File: src/rtl/stream_mux_pkg.sv
// Shared definitions for the registered stream multiplexer.
//   MODE_SEL / MODE_RR : selection modes for stream_mux_rr
//   clog2 / sel_width  : elaboration-time helpers for index widths
package stream_mux_pkg;

    localparam int MODE_SEL = 0;
    localparam int MODE_RR  = 1;

    function automatic int clog2(input int n);
        int r;
        r = 0;
        while ((1 << r) < n) begin
            r = r + 1;
        end
        return r;
    endfunction

    // A channel index needs at least one bit, even for a single channel.
    function automatic int sel_width(input int n);
        return (clog2(n) < 1) ? 1 : clog2(n);
    endfunction

endpackage

File: src/rtl/stream_mux_rr_arbiter.sv
// Round-robin arbiter: combinational search starting at i_ptr and wrapping
// modulo N_CH. The first requesting channel found wins.
//   i_req   : per-channel request
//   i_ptr   : highest-priority channel index for this arbitration
//   o_grant : one-hot grant (zero when nothing requests)
//   o_idx   : index of the granted channel (zero when nothing requests)
//   o_any   : at least one channel granted
module rr_arbiter
    import stream_mux_pkg::*;
#(
    parameter int N_CH  = 4,
    parameter int SEL_W = sel_width(N_CH)
) (
    input  logic [N_CH-1:0]  i_req,
    input  logic [SEL_W-1:0] i_ptr,
    output logic [N_CH-1:0]  o_grant,
    output logic [SEL_W-1:0] o_idx,
    output logic             o_any
);

    always_comb begin
        int j;
        j       = 0;
        o_grant = '0;
        o_idx   = '0;
        o_any   = 1'b0;
        for (int k = 0; k < N_CH; k++) begin
            j = (int'(i_ptr) + k) % N_CH;
            if (!o_any && i_req[j]) begin
                o_any      = 1'b1;
                o_grant[j] = 1'b1;
                o_idx      = SEL_W'(j);
            end
        end
    end

endmodule

File: src/rtl/stream_mux_rr.sv
// N-channel valid/ready stream multiplexer with a registered output stage.
// Selection is either by the external sel input (MODE_SEL) or by round-robin
// arbitration among valid channels (MODE_RR).
//   clk, rst   : single clock, synchronous active-high reset
//   in_valid   : per-channel valid
//   in_data    : packed channel data, channel i at [i*DATA_W +: DATA_W]
//   in_ready   : per-channel ready, at most one bit high
//   sel        : channel select (MODE_SEL only)
//   out_valid  : registered output valid
//   out_data   : registered output data
//   out_ch     : index of the channel that supplied out_data
//   out_ready  : consumer ready
module stream_mux_rr
    import stream_mux_pkg::*;
#(
    parameter int N_CH   = 4,
    parameter int DATA_W = 8,
    parameter int MODE   = MODE_SEL,
    parameter int SEL_W  = sel_width(N_CH)
) (
    input  logic                     clk,
    input  logic                     rst,
    input  logic [N_CH-1:0]          in_valid,
    input  logic [N_CH*DATA_W-1:0]   in_data,
    output logic [N_CH-1:0]          in_ready,
    input  logic [SEL_W-1:0]         sel,
    output logic                     out_valid,
    output logic [DATA_W-1:0]        out_data,
    output logic [SEL_W-1:0]         out_ch,
    input  logic                     out_ready
);

    logic [SEL_W-1:0]  r_ptr;
    logic              r_out_valid;
    logic [DATA_W-1:0] r_out_data;
    logic [SEL_W-1:0]  r_out_ch;

    logic              w_load_en;
    logic [N_CH-1:0]   w_sel_grant;
    logic [SEL_W-1:0]  w_sel_idx;
    logic [N_CH-1:0]   w_rr_grant;
    logic [SEL_W-1:0]  w_rr_idx;
    logic              w_rr_any;
    logic [N_CH-1:0]   w_grant;
    logic [SEL_W-1:0]  w_idx;
    logic [N_CH-1:0]   w_in_ready;
    logic              w_xfer;
    logic [DATA_W-1:0] w_data;
    logic [SEL_W-1:0]  w_ptr_next;

    // The output register can take a new beat when empty or draining now.
    assign w_load_en = !r_out_valid || out_ready;

    // Compare sel against every legal index, so an out-of-range sel simply
    // matches nothing instead of indexing past in_valid.
    always_comb begin
        w_sel_grant = '0;
        w_sel_idx   = '0;
        for (int i = 0; i < N_CH; i++) begin
            if (sel == SEL_W'(i) && in_valid[i]) begin
                w_sel_grant[i] = 1'b1;
                w_sel_idx      = SEL_W'(i);
            end
        end
    end

    rr_arbiter #(
        .N_CH  (N_CH),
        .SEL_W (SEL_W)
    ) u_arb (
        .i_req   (in_valid),
        .i_ptr   (r_ptr),
        .o_grant (w_rr_grant),
        .o_idx   (w_rr_idx),
        .o_any   (w_rr_any)
    );

    assign w_grant = (MODE == MODE_RR) ? w_rr_grant : w_sel_grant;
    assign w_idx   = (MODE == MODE_RR) ? w_rr_idx   : w_sel_idx;

    // Grants are only ever given to valid channels, so any ready bit high
    // means a transfer happens this cycle. rst gates ready so nothing is
    // accepted while the block is held in reset.
    assign w_in_ready = (!rst && w_load_en) ? w_grant : '0;
    assign w_xfer     = |w_in_ready;
    assign in_ready   = w_in_ready;

    // One-hot grant lets the data select be a plain AND-OR.
    always_comb begin
        w_data = '0;
        for (int i = 0; i < N_CH; i++) begin
            if (w_grant[i]) begin
                w_data = w_data | in_data[i*DATA_W +: DATA_W];
            end
        end
    end

    assign w_ptr_next = (w_idx == SEL_W'(N_CH - 1)) ? '0 : w_idx + 1'b1;

    always_ff @(posedge clk) begin
        if (rst) begin
            r_ptr       <= '0;
            r_out_valid <= 1'b0;
            r_out_data  <= '0;
            r_out_ch    <= '0;
        end else if (w_xfer) begin
            r_out_valid <= 1'b1;
            r_out_data  <= w_data;
            r_out_ch    <= w_idx;
            if (MODE == MODE_RR && w_rr_any) begin
                r_ptr <= w_ptr_next;
            end
        end else if (out_ready) begin
            r_out_valid <= 1'b0;
        end
    end

    assign out_valid = r_out_valid;
    assign out_data  = r_out_data;
    assign out_ch    = r_out_ch;

endmodule

File: config.mk
export PLATFORM = asap7
export DESIGN_NAME = stream_mux_rr
export DESIGN_NICKNAME = d
export VERILOG_FILES = /design/src/rtl/stream_mux_pkg.sv /design/src/rtl/stream_mux_rr_arbiter.sv /design/src/rtl/stream_mux_rr.sv
export SDC_FILE = /design/constraint.sdc
export NUM_CORES = 1
export LEC_CHECK = 0
export BUFFER_PORTS_ARGS = -buffer_cell BUFx3_ASAP7_75t_R
export CAP_MARGIN = 0
export CELL_PAD_IN_SITES_DETAIL_PLACEMENT = 2
export CELL_PAD_IN_SITES_GLOBAL_PLACEMENT = 2
export CORE_MARGIN = 2.5
export CORE_UTILIZATION = 26
export CORNER = BC
export CTS_BUF_LIST = BUFx2_ASAP7_75t_R BUFx4_ASAP7_75t_R BUFx8_ASAP7_75t_R
export CTS_CLUSTER_SIZE = 10
export DETAILED_ROUTE_END_ITERATION = 6
export MAX_ROUTING_LAYER = M5
export PLACE_DENSITY = 0.91
export SYNTH_ARGS = -nofsm -noshare
export SYNTH_HDL_FRONTEND = slang
export SYNTH_SLANG_ARGS = --single-unit
export TNS_END_PERCENT = 30
File: constraint.sdc
# times in ps, capacitances in fF
create_clock -name clk -period 250 [get_ports clk]
set_input_delay 12.5 -clock clk [delete_from_list [all_inputs] [get_ports clk]]
set_output_delay 12.5 -clock clk [all_outputs]
set_load 3 [all_outputs]
==> flow_metrics.env, run 1 <==
export IMPL_seqPwrFrac_pct=39.2
export IMPL_synthToLayoutAreaGrowth_pct=43.3
export IMPL_drt_pass1_iter_count=2
export IMPL_syn_inst=104
export IMPL_drt_iter0_markers=81
export IMPL_wl_m2_microns=136
export IMPL_grt_pass1_vias=1303
export IMPL_ff_latch_area_sq_um=3.21
export IMPL_grt_ovfl_total=0
export IMPL_switching_share_pct=31.3
export IMPL_clock_latency_ps=30
export IMPL_avgSynthCellArea_sq_um=0.121
export IMPL_worst_hold_path_type="in2reg"
export IMPL_grt_pass1_wl_microns=725
export IMPL_fillCellCount=302
export IMPL_p_int_uw=136
export IMPL_hold_start="out_ready"
export IMPL_timing_critical_path_fanout_max=16
export IMPL_cts_tree="built"
export IMPL_hold_path_depth=3
export IMPL_wl_m4_microns=113
export IMPL_num_vias=1242
export IMPL_synth_seq_cells=11
export IMPL_tns_ps=0
export IMPL_ant_nets=0
export IMPL_rows=24
export IMPL_diodes=0
export IMPL_synthesis_area_sq_um=12.6
export IMPL_p_total_uw=198
export IMPL_cts_buffer_depth=2
export IMPL_required_ps=273
export IMPL_place_inst=198
export IMPL_comb_power_share_pct=38.4
export IMPL_gr_usage_all_layers_pct=5.41
export IMPL_drive_gt1_share_pct=51.0
export IMPL_pwr_share_clk_pct=22.4
export IMPL_die_y_microns=11.9
export IMPL_status="finished clean"
export IMPL_setup_viol=0
export IMPL_synth_warnings=1
export IMPL_ys_top_cells_by_area="DFFHQNx1, AND4x1, NOR3x1"
export IMPL_post_route_util_pct=40.5
export IMPL_path_class="reg2reg"
export IMPL_startpoint_type="flip-flop"
export IMPL_skew_ps=1.96
export IMPL_powerDensity_nw_per_um2=11000
export IMPL_ys_seq_area_share_pct=25.6
export IMPL_die_width_microns=11.9
export IMPL_reg2regPathDepth=5
export IMPL_worstReg2RegEnd="out_data[2]"
export IMPL_clockRootBuffer="BUFx2"
export IMPL_numCtsBuffers=3
export IMPL_hold_viol=0
export IMPL_p_sw_uw=62.0
export IMPL_post_drt_via_cell_ratio=6.12
export IMPL_grtUsagem3_pct=7.37
export IMPL_async_flop_share_pct=0
export IMPL_routed_wl_microns=490
export IMPL_rsz0062_at_grt="no"
export IMPL_dieArea_sq_um=143
export IMPL_num_io_pins=56
export IMPL_drcViolationCount=0
export IMPL_final_cell_area_sq_um=18.0
export IMPL_syn_num_nets=145
export IMPL_arrival_ps=224
export IMPL_multi_input_area_sq_um=7.51
export IMPL_place_area_sq_um=17.6
export IMPL_wire_per_inst_microns=2.41
export IMPL_cts_resized=0
export IMPL_nNetsFinal=197
export IMPL_portBuffers=55
export IMPL_fin_crit_sh_pct=80.6
export IMPL_grt_start_max_net_pins=21
export IMPL_vdd_drop_max_uv=1940
export IMPL_grt_util_m4_pct=5.18
export IMPL_yosysTopAreaCell="DFFHQNx1"
export IMPL_final_max_slew_violation_count=0
export IMPL_r2r_start="out_valid"
export IMPL_grt_busiest_layer="M3"
export IMPL_cts_sinks=11
export IMPL_maxCapViolations=0
export IMPL_relSlewSlack_pct=83.8
export IMPL_hold_end="out_valid"
export IMPL_end_kind="flip-flop"
export IMPL_clkTransAtPathRegs_ps=17
export IMPL_p_leak_uw=0.0116
export IMPL_place_congestion=0.541
export IMPL_wl_m3_microns=202
export IMPL_synth_cell_type_count=24
export IMPL_cts_setup_buffers=0
export IMPL_final_common_cell="BUFx3"
export IMPL_mostFrequentLayoutCells="BUFx3, AND4x1, INVx1"
export IMPL_reg2reg_slack_ps=49
export IMPL_synth_top_area_share_pct=25.6
export IMPL_place_hpwl_microns=424
export IMPL_instances_no_fill=203
export IMPL_clock_fmax_mhz=4960
export IMPL_use_m2_pct=6.10
export IMPL_h_tree_depth=1
export IMPL_initial_core_util_pct=28.2
export IMPL_tightest_slew_ps=51.9
export IMPL_synth_ff_type="DFFHQNx1"
export IMPL_core_sq_um=44.4
export IMPL_fin_crit_ps=201
-- power groups by stage --
stage	clock network (uW)	logic (uW)	registers [uW]
2_1_floorplan	0	49.4	79.5
3_3_place_gp	0	74.8	79.8
3_5_place_dp	0	76.1	79.9
4_1_cts	44.9	76.7	77.7
5_1_grt	46.6	79.2	77.8
6_report	44.3	76.1	77.5
-- stage by stage --
stage | hold WS [ps] | worst slack (ps)
floorplan | 22.8 | 61.4
global placement | 31.7 | 50.6
detailed placement | 32.0 | 45.1
CTS | 6.24 | 48.6
global route | 6.60 | 42.5
finish | 6.98 | 48.5
-- state kept, by name, summed over array words and instances, names as in the netlist --
signal and count:
out_data 8, out_ch 2, out_valid 1
-- final cells by class --
type | count | share of cell area, %
Inverter | 15 | 3.89
Tap cell | 48 | 7.78
Clock buffer | 4 | 1.62
Multi-Input combinational cell | 69 | 41.7
Timing Repair Buffer | 56 | 27.1
Sequential cell | 11 | 17.8
-- worst max-delay path by stage --
stage	depth (start not counted)	slack [ps]	end	startpoint
floorplan	7	61	out_data[0]	out_valid
global placement	5	51	out_data[2]	out_valid
detailed placement	5	45	out_data[6]	out_valid
CTS	5	49	out_data[2]	out_valid
global route	5	42	out_data[2]	out_valid
finish	5	49	out_data[2]	out_valid
-- cell usage after synthesis, types with 2 or more instances --
| master | count |
|---|---|
| AND4x1 | 20 |
| NOR2x1 | 3 |
| AO32x1 | 3 |
| BUFx6f | 4 |
| OR4x1 | 6 |
| AO221x1 | 2 |
| DFFHQNx1 | 11 |
| AND2x2 | 3 |
| AO21x2 | 3 |
| AND3x1 | 7 |
| OA21x2 | 6 |
| BUFx2 | 4 |
| NOR3x1 | 6 |
| AO21x1 | 4 |
| INVx1 | 13 |
-- layer usage --
| metal | up-vias | share of wire (%) |
|---|---|---|
| M1 | 492 | - |
| M2 | 633 | 28 |
| M3 | 92 | 41 |
| M4 | 25 | 23 |
| M5 | 0 | 7.6 |
| M6 | 0 | 0 |
| M7 | - | 0 |
-- worst max-delay path: stages (launching register included) --
cell and delay, ps:
DFFHQNx1 39, OR2x2 25, AND5x2 28, OR4x2 54, INVx1 25, OA21x2 22
-- kinds of logic after synthesis --
group | synth area share, %
flip-flops | 25.6
AO/OA/AOI/OAI | 17.1
AND/OR/NAND/NOR | 42.7
buffers and inverters | 14.6
-- timing repair --
| action | 4_1_cts | 5_1_grt |
|---|---|---|
| endpoints found under the setup margin | 0 | 0 |
| hold buffers | 1 | 0 |
| hold endpoints to repair | 1 | 0 |
Power figures use the tool's default switching activity.
==> run 2, diff against run 1 <==
--- a/config.mk
+++ b/config.mk
@@ -5,18 +5,19 @@
 export SDC_FILE = /design/constraint.sdc
 export NUM_CORES = 1
 export LEC_CHECK = 0
+export ABC_AREA = 1
 export BUFFER_PORTS_ARGS = -buffer_cell BUFx3_ASAP7_75t_R
 export CAP_MARGIN = 0
 export CELL_PAD_IN_SITES_DETAIL_PLACEMENT = 2
 export CELL_PAD_IN_SITES_GLOBAL_PLACEMENT = 2
 export CORE_MARGIN = 2.5
-export CORE_UTILIZATION = 26
+export CORE_UTILIZATION = 29
 export CORNER = BC
 export CTS_BUF_LIST = BUFx2_ASAP7_75t_R BUFx4_ASAP7_75t_R BUFx8_ASAP7_75t_R
 export CTS_CLUSTER_SIZE = 10
 export DETAILED_ROUTE_END_ITERATION = 6
 export MAX_ROUTING_LAYER = M5
-export PLACE_DENSITY = 0.91
+export PLACE_DENSITY = 0.92
 export SYNTH_ARGS = -nofsm -noshare
 export SYNTH_HDL_FRONTEND = slang
 export SYNTH_SLANG_ARGS = --single-unit
==> constraint.sdc (replaced) <==
# times in ps, capacitances in fF
create_clock -name clk -period 204 [get_ports clk]
set_input_delay 10.2 -clock clk [delete_from_list [all_inputs] [get_ports clk]]
set_output_delay 10.2 -clock clk [all_outputs]
set_load 3 [all_outputs]
==> run 2 against run 1 <==
Compared with the run above:
- wire length shrank 3.3%
- register-to-register slack lost 11 ps
- synthesized cell count grew 68%
==> flow_metrics.env, run 2 <==
export IMPL_rsz0062_at_grt="no"
export IMPL_num_io_pins=56
export IMPL_place_area_sq_um=24.5
export IMPL_mostFrequentLayoutCells="BUFx3, NOR2x1, INVx1"
export IMPL_ys_seq_area_share_pct=17.5
export IMPL_nNetsFinal=276
export IMPL_powerDensity_nw_per_um2=11100
export IMPL_rows=28
export IMPL_initial_core_util_pct=30.8
export IMPL_synth_cell_type_count=16
export IMPL_synth_top_area_share_pct=23.8
export IMPL_core_sq_um=59.6
export IMPL_gr_usage_all_layers_pct=4.68
export IMPL_cts_buffer_depth=2
export IMPL_seqPwrFrac_pct=34.1
export IMPL_relSlewSlack_pct=81.2
export IMPL_ant_nets=0
export IMPL_synth_seq_cells=11
export IMPL_place_congestion=0.531
export IMPL_p_leak_uw=0.0138
export IMPL_synthTopCellsByCount="NOR2x1, INVx1, NOR3x1"
export IMPL_place_hpwl_microns=444
export IMPL_slowest_delay_ps=45
export IMPL_die_width_microns=13.0
export IMPL_h_tree_depth=1
export IMPL_fin_crit_sh_pct=81.4
export IMPL_syn_inst=175
export IMPL_tightest_slew_ps=60.2
export IMPL_clockRootBuffer="BUFx2"
export IMPL_ys_top_cells_by_area="NOR2x1, DFFHQNx1, NOR3x1"
export IMPL_synth_ff_type="DFFHQNx1"
export IMPL_num_vias=1422
export IMPL_worst_hold_path_type="in2reg"
export IMPL_largest_reg_flops=8
export IMPL_wire_per_inst_microns=1.63
export IMPL_drive_gt1_share_pct=34.6
export IMPL_synthToLayoutAreaGrowth_pct=36.1
export IMPL_timing_critical_path_fanout_max=9
export IMPL_syn_num_nets=216
export IMPL_numCtsBuffers=3
export IMPL_tns_ps=0
export IMPL_critPathTopFamily="compound AO/OA/AOI/OAI gates"
export IMPL_clock_latency_ps=30
export IMPL_clock_fmax_mhz=6020
export IMPL_p_sw_uw=104
export IMPL_grt_pass1_wl_microns=761
export IMPL_skew_ps=1.74
export IMPL_dieArea_sq_um=168
export IMPL_die_y_microns=13.0
export IMPL_drcViolationCount=0
export IMPL_final_common_cell="BUFx3"
export IMPL_maxCapViolations=0
export IMPL_switching_share_pct=37.7
export IMPL_portBuffers=55
export IMPL_routed_wl_microns=474
export IMPL_arrival_ps=188
export IMPL_grt_start_max_net_pins=11
export IMPL_clkTransAtPathRegs_ps=15
export IMPL_startpoint_type="flip-flop"
export IMPL_required_ps=226
export IMPL_cts_sinks=11
export IMPL_grt_ovfl_total=0
export IMPL_fillCellCount=413
export IMPL_drt_pass1_iter_count=2
export IMPL_cts_resized=0
export IMPL_final_max_slew_violation_count=0
export IMPL_yosysTopAreaCell="NOR2x1"
export IMPL_synthesis_area_sq_um=18.3
export IMPL_setup_viol=0
export IMPL_p_int_uw=172
export IMPL_end_kind="flip-flop"
export IMPL_worstPathBufferInverterCount=0
export IMPL_post_drt_via_cell_ratio=4.90
export IMPL_diodes=0
export IMPL_comb_power_share_pct=46.7
export IMPL_final_cell_area_sq_um=25.0
export IMPL_grt_pass1_vias=1559
export IMPL_crit_slowest_cell="DFFHQNx1"
export IMPL_hold_viol=0
export IMPL_cp_common_cell="NOR2x2"
export IMPL_vdd_drop_max_uv=1610
export IMPL_path_cells="OAI21x1 -> AOI21x1 -> NOR2x2 -> NOR2x1 -> NOR2x2"
export IMPL_pwr_share_clk_pct=19.2
export IMPL_cts_tree="built"
export IMPL_drt_iter0_markers=34
export IMPL_avgSynthCellArea_sq_um=0.105
export IMPL_status="finished clean"
export IMPL_synth_warnings=1
export IMPL_async_flop_share_pct=0
export IMPL_path_class="reg2reg"
export IMPL_fin_crit_ps=166
export IMPL_yosysMostFrequentCell="NOR2x1"
-- run 2: cell count changes in the layout (fill, tap and decap cells not counted), sizes merged, moves of 5 or more --
cell   previous run  this run
NOR3              6        17
AO21              7         0
OAI21             0        12
OA21              6         1
INV              15        48
NOR2              3        60
NAND2             0        14
AND4             21         0
AND3              7         0
BUF              60        65
OR4               7         0
-- run 2: logic make-up (layout without fill, tap and decap cells) --
kind of cell / count (synthesis) / after routing / share of synthesized area, %
buffers and inverters: 54 / 113 / 14.9
AO/OA/AOI/OAI: 16 / 16 / 10.4
AND/OR/NAND/NOR: 94 / 94 / 57.2
flip-flops: 11 / 11 / 17.5
-- run 2: timing repair --
action | 4_1_cts | 5_1_grt
hold buffers | 2 | 0
hold endpoints to repair | 1 | 0
setup buffers | 0 | 0
-- run 2: worst paths after layout --
check / start / endpoint / slack (ps) / depth (start not counted)
worst min-delay path: out_ready / out_valid / 1 / 3
worst max register to register: out_valid / out_data[2] / 38 / 5
worst max-delay path: out_valid / out_data[2] / 38 / 5
worst min register to register: out_ch[1] / out_ch[1] / 43 / 1
-- run 2: power groups by stage --
stage	clock, uW	combinational [uW]	sequential [uW]
global placement	0	129	96.6
floorplan	0	87.6	96.4
CTS	54.0	131	94.1
finish	52.9	129	94.0
detailed placement	0	130	96.7
global route	56.3	136	94.3
-- run 2: per-layer routing --
metal  GRT usage (%)  wire length (microns)  vias to the layer above
M6                 -                      0                        0
M4              3.38                     83                       37
M7                 -                      0                        -
M1                 -                      -                      625
M5              2.48                     57                        0
M3              6.39                    189                       74
M2              5.74                    144                      686
-- run 2: cell type report --
cell class	instances	area, sq um	area share [%]
inverters	48	2.11	8.47
repair buffers	61	5.31	21.3
well taps	56	1.63	6.54
multi-input cells	110	12.4	49.7
flip-flops and latches	11	3.21	12.9
clock buffers	4	0.292	1.17
-- run 2: through the flow --
| stage | total power, uW | utilization, % | setup WS (ps) | hold WS, ps | instances |
|---|---|---|---|---|---|
| CTS | 279 | 41.9 | 38.3 | 1.12 | 290 |
| global placement | 225 | 41.1 | 36.3 | 17.9 | 284 |
| floorplan | 184 | - | 46.2 | 5.46 | 175 |
| global route | 287 | 41.9 | 31.5 | 1.35 | 290 |
| finish | 276 | 41.9 | 37.9 | 1.44 | 290 |
| detailed placement | 227 | 41.1 | 35.4 | 17.9 | 284 |
-- run 2: worst register-to-register path: stages, from the launching register on --
cell and delay [ps]:
DFFHQNx1 45, OAI21x1 35, AOI21x1 22, NOR2x2 24
NOR2x1 22, NOR2x2 9
==> run 3, diff against run 2 <==
--- a/config.mk
+++ b/config.mk
@@ -11,13 +11,13 @@
 export CELL_PAD_IN_SITES_DETAIL_PLACEMENT = 2
 export CELL_PAD_IN_SITES_GLOBAL_PLACEMENT = 2
 export CORE_MARGIN = 2.5
-export CORE_UTILIZATION = 29
+export CORE_UTILIZATION = 26
 export CORNER = BC
 export CTS_BUF_LIST = BUFx2_ASAP7_75t_R BUFx4_ASAP7_75t_R BUFx8_ASAP7_75t_R
 export CTS_CLUSTER_SIZE = 10
 export DETAILED_ROUTE_END_ITERATION = 6
 export MAX_ROUTING_LAYER = M5
-export PLACE_DENSITY = 0.92
+export PLACE_DENSITY = 0.87
 export SYNTH_ARGS = -nofsm -noshare
 export SYNTH_HDL_FRONTEND = slang
 export SYNTH_SLANG_ARGS = --single-unit
==> constraint.sdc (replaced) <==
# times in ps, capacitances in fF
create_clock -name clk -period 150 [get_ports clk]
set_input_delay 7.5 -clock clk [delete_from_list [all_inputs] [get_ports clk]]
set_output_delay 7.5 -clock clk [all_outputs]
set_load 3 [all_outputs]
==> run 3 against run 2 <==
Compared with the run above:
- sequential cell count unchanged
- clock power is 38% higher
- clock-buffer cell count stayed put
- setup slack got worse by 35 ps
- via count increased by 2.8%
- design area up 5.2%
- die area grew 7.0%
- sequential share of layout area is 0.64 points lower
- total power is 41% higher
- global-route usage fell by 0.056 points
- largest cell class unchanged
==> flow_metrics.env, run 3 (synthesis gave the netlist of run 2 again) <==
export IMPL_clock_latency_ps=30
export IMPL_end_kind="output port"
export IMPL_initial_core_util_pct=27.2
export IMPL_startpoint_type="flip-flop"
export IMPL_grt_ovfl_total=0
export IMPL_p_total_uw=388
export IMPL_final_max_slew_violation_count=0
export IMPL_core_sq_um=67.4
export IMPL_grt_pass1_wl_microns=820
export IMPL_wl_m3_microns=220
export IMPL_cts_sinks=11
export IMPL_timing_critical_path_fanout_max=4
export IMPL_wl_m2_microns=155
export IMPL_clockRootBuffer="BUFx2"
export IMPL_num_vias=1462
export IMPL_routed_wl_microns=501
export IMPL_powerDensity_nw_per_um2=14800
export IMPL_cts_buffer_depth=2
export IMPL_clkTransAtPathRegs_ps=16
export IMPL_dieArea_sq_um=180
export IMPL_relSlewSlack_pct=87.0
export IMPL_arrival_ps=140
export IMPL_largest_reg_flops=8
export IMPL_clock_fmax_mhz=6800
export IMPL_num_io_pins=56
export IMPL_path_class="reg2out"
export IMPL_fin_crit_ps=147
export IMPL_rows=30
export IMPL_rsz0062_at_grt="yes"
export IMPL_place_congestion=0.534
export IMPL_drt_iter0_markers=3
export IMPL_status="finished clean"
export IMPL_h_tree_depth=1
export IMPL_drcViolationCount=0
export IMPL_gr_usage_all_layers_pct=4.63
export IMPL_maxCapViolations=0
export IMPL_portBuffers=55
export IMPL_final_common_cell="BUFx3"
export IMPL_place_hpwl_microns=465
export IMPL_setup_viol=0
export IMPL_die_width_microns=13.4
export IMPL_required_ps=143
export IMPL_vdd_drop_max_uv=2740
export IMPL_die_y_microns=13.4
export IMPL_synthToLayoutAreaGrowth_pct=43.2
export IMPL_drt_pass1_iter_count=2
export IMPL_grt_pass1_vias=1653
export IMPL_ff_latch_area_sq_um=3.21
export IMPL_drive_gt1_share_pct=37.1
export IMPL_reg2reg_slack_ps=3
export IMPL_tns_ps=0
export IMPL_grt_start_max_net_pins=11
export IMPL_worst_hold_path_type="in2reg"
export IMPL_diodes=0
export IMPL_tightest_slew_ps=41.5
export IMPL_fillCellCount=460
export IMPL_multi_input_area_sq_um=12.6
export IMPL_numCtsBuffers=3
export IMPL_mostFrequentLayoutCells="BUFx3, NOR2x1, INVx1"
export IMPL_fin_crit_sh_pct=98.1
export IMPL_post_drt_via_cell_ratio=4.79
export IMPL_p_leak_uw=0.0151
export IMPL_hold_viol=0
export IMPL_wire_per_inst_microns=1.64
export IMPL_nNetsFinal=287
export IMPL_cts_tree="built"
export IMPL_ant_nets=0
export IMPL_wl_m4_microns=88
export IMPL_skew_ps=2.21
-- run 3: cell type report --
cell class,count,area share [%]
sequential,11,12.2
tap,60,6.66
multi-input combinational,112,48.1
clock buffer,4,1.11
timing repair buffer,70,23.8
inverter,48,8.05
-- run 3: what timing repair did --
action / in CTS / in global routing
gates cloned: 0 / 2
setup buffers: 1 / 0
hold buffers: 3 / 0
setup endpoints to repair: 12 / 12
pin swaps: 0 / 3
endpoints found under the hold margin: 2 / 0
resized for setup: 0 / 1
-- run 3: final timing paths --
path / end / cells past startpoint / startpoint
hold / removal: out_ch[1] / 4 / rst
setup / recovery: in_ready[2] / 4 / out_valid
hold reg to reg: out_ch[1] / 1 / out_ch[1]
setup reg to reg: out_data[5] / 6 / out_valid
-- run 3: worst max-delay path, cell delays in order, from the launching register on --
cell and delay, ps:
DFFHQNx1 41, OAI21x1 21, BUFx3 21, NOR2x1 9, BUFx3 16
-- run 3: per-stage QoR --
stage	setup slack [ps]	hold slack [ps]	instance area (sq um)	utilization, %	std cells
after detailed placement	-7.80	15.2	25.4	37.7	295
after floorplan	-6.85	2.76	18.3	-	175
after global routing	-3.34	5.04	26.3	39.0	305
after CTS	1.57	4.11	26.0	38.6	303
final	2.86	4.90	26.3	39.0	305
after global placement	-2.92	14.9	25.4	37.7	295
-- run 3: power by group --
group / internal (uW) / total (uW) / switching [uW]
logic: 81.8 / 188 / 106
clock network: 35.4 / 73.0 / 37.7
registers: 124 / 127 / 3.16
total: 241 / 388 / 147
-- run 3: metal layers --
layer | part of all wire, % | global-route usage, % | vias up
M1 | - | - | 649
M2 | 31 | 5.68 | 709
M3 | 44 | 6.83 | 73
M4 | 18 | 3.60 | 31
M5 | 7.2 | 1.46 | 0
M6 | 0 | - | 0
M7 | 0 | - | -
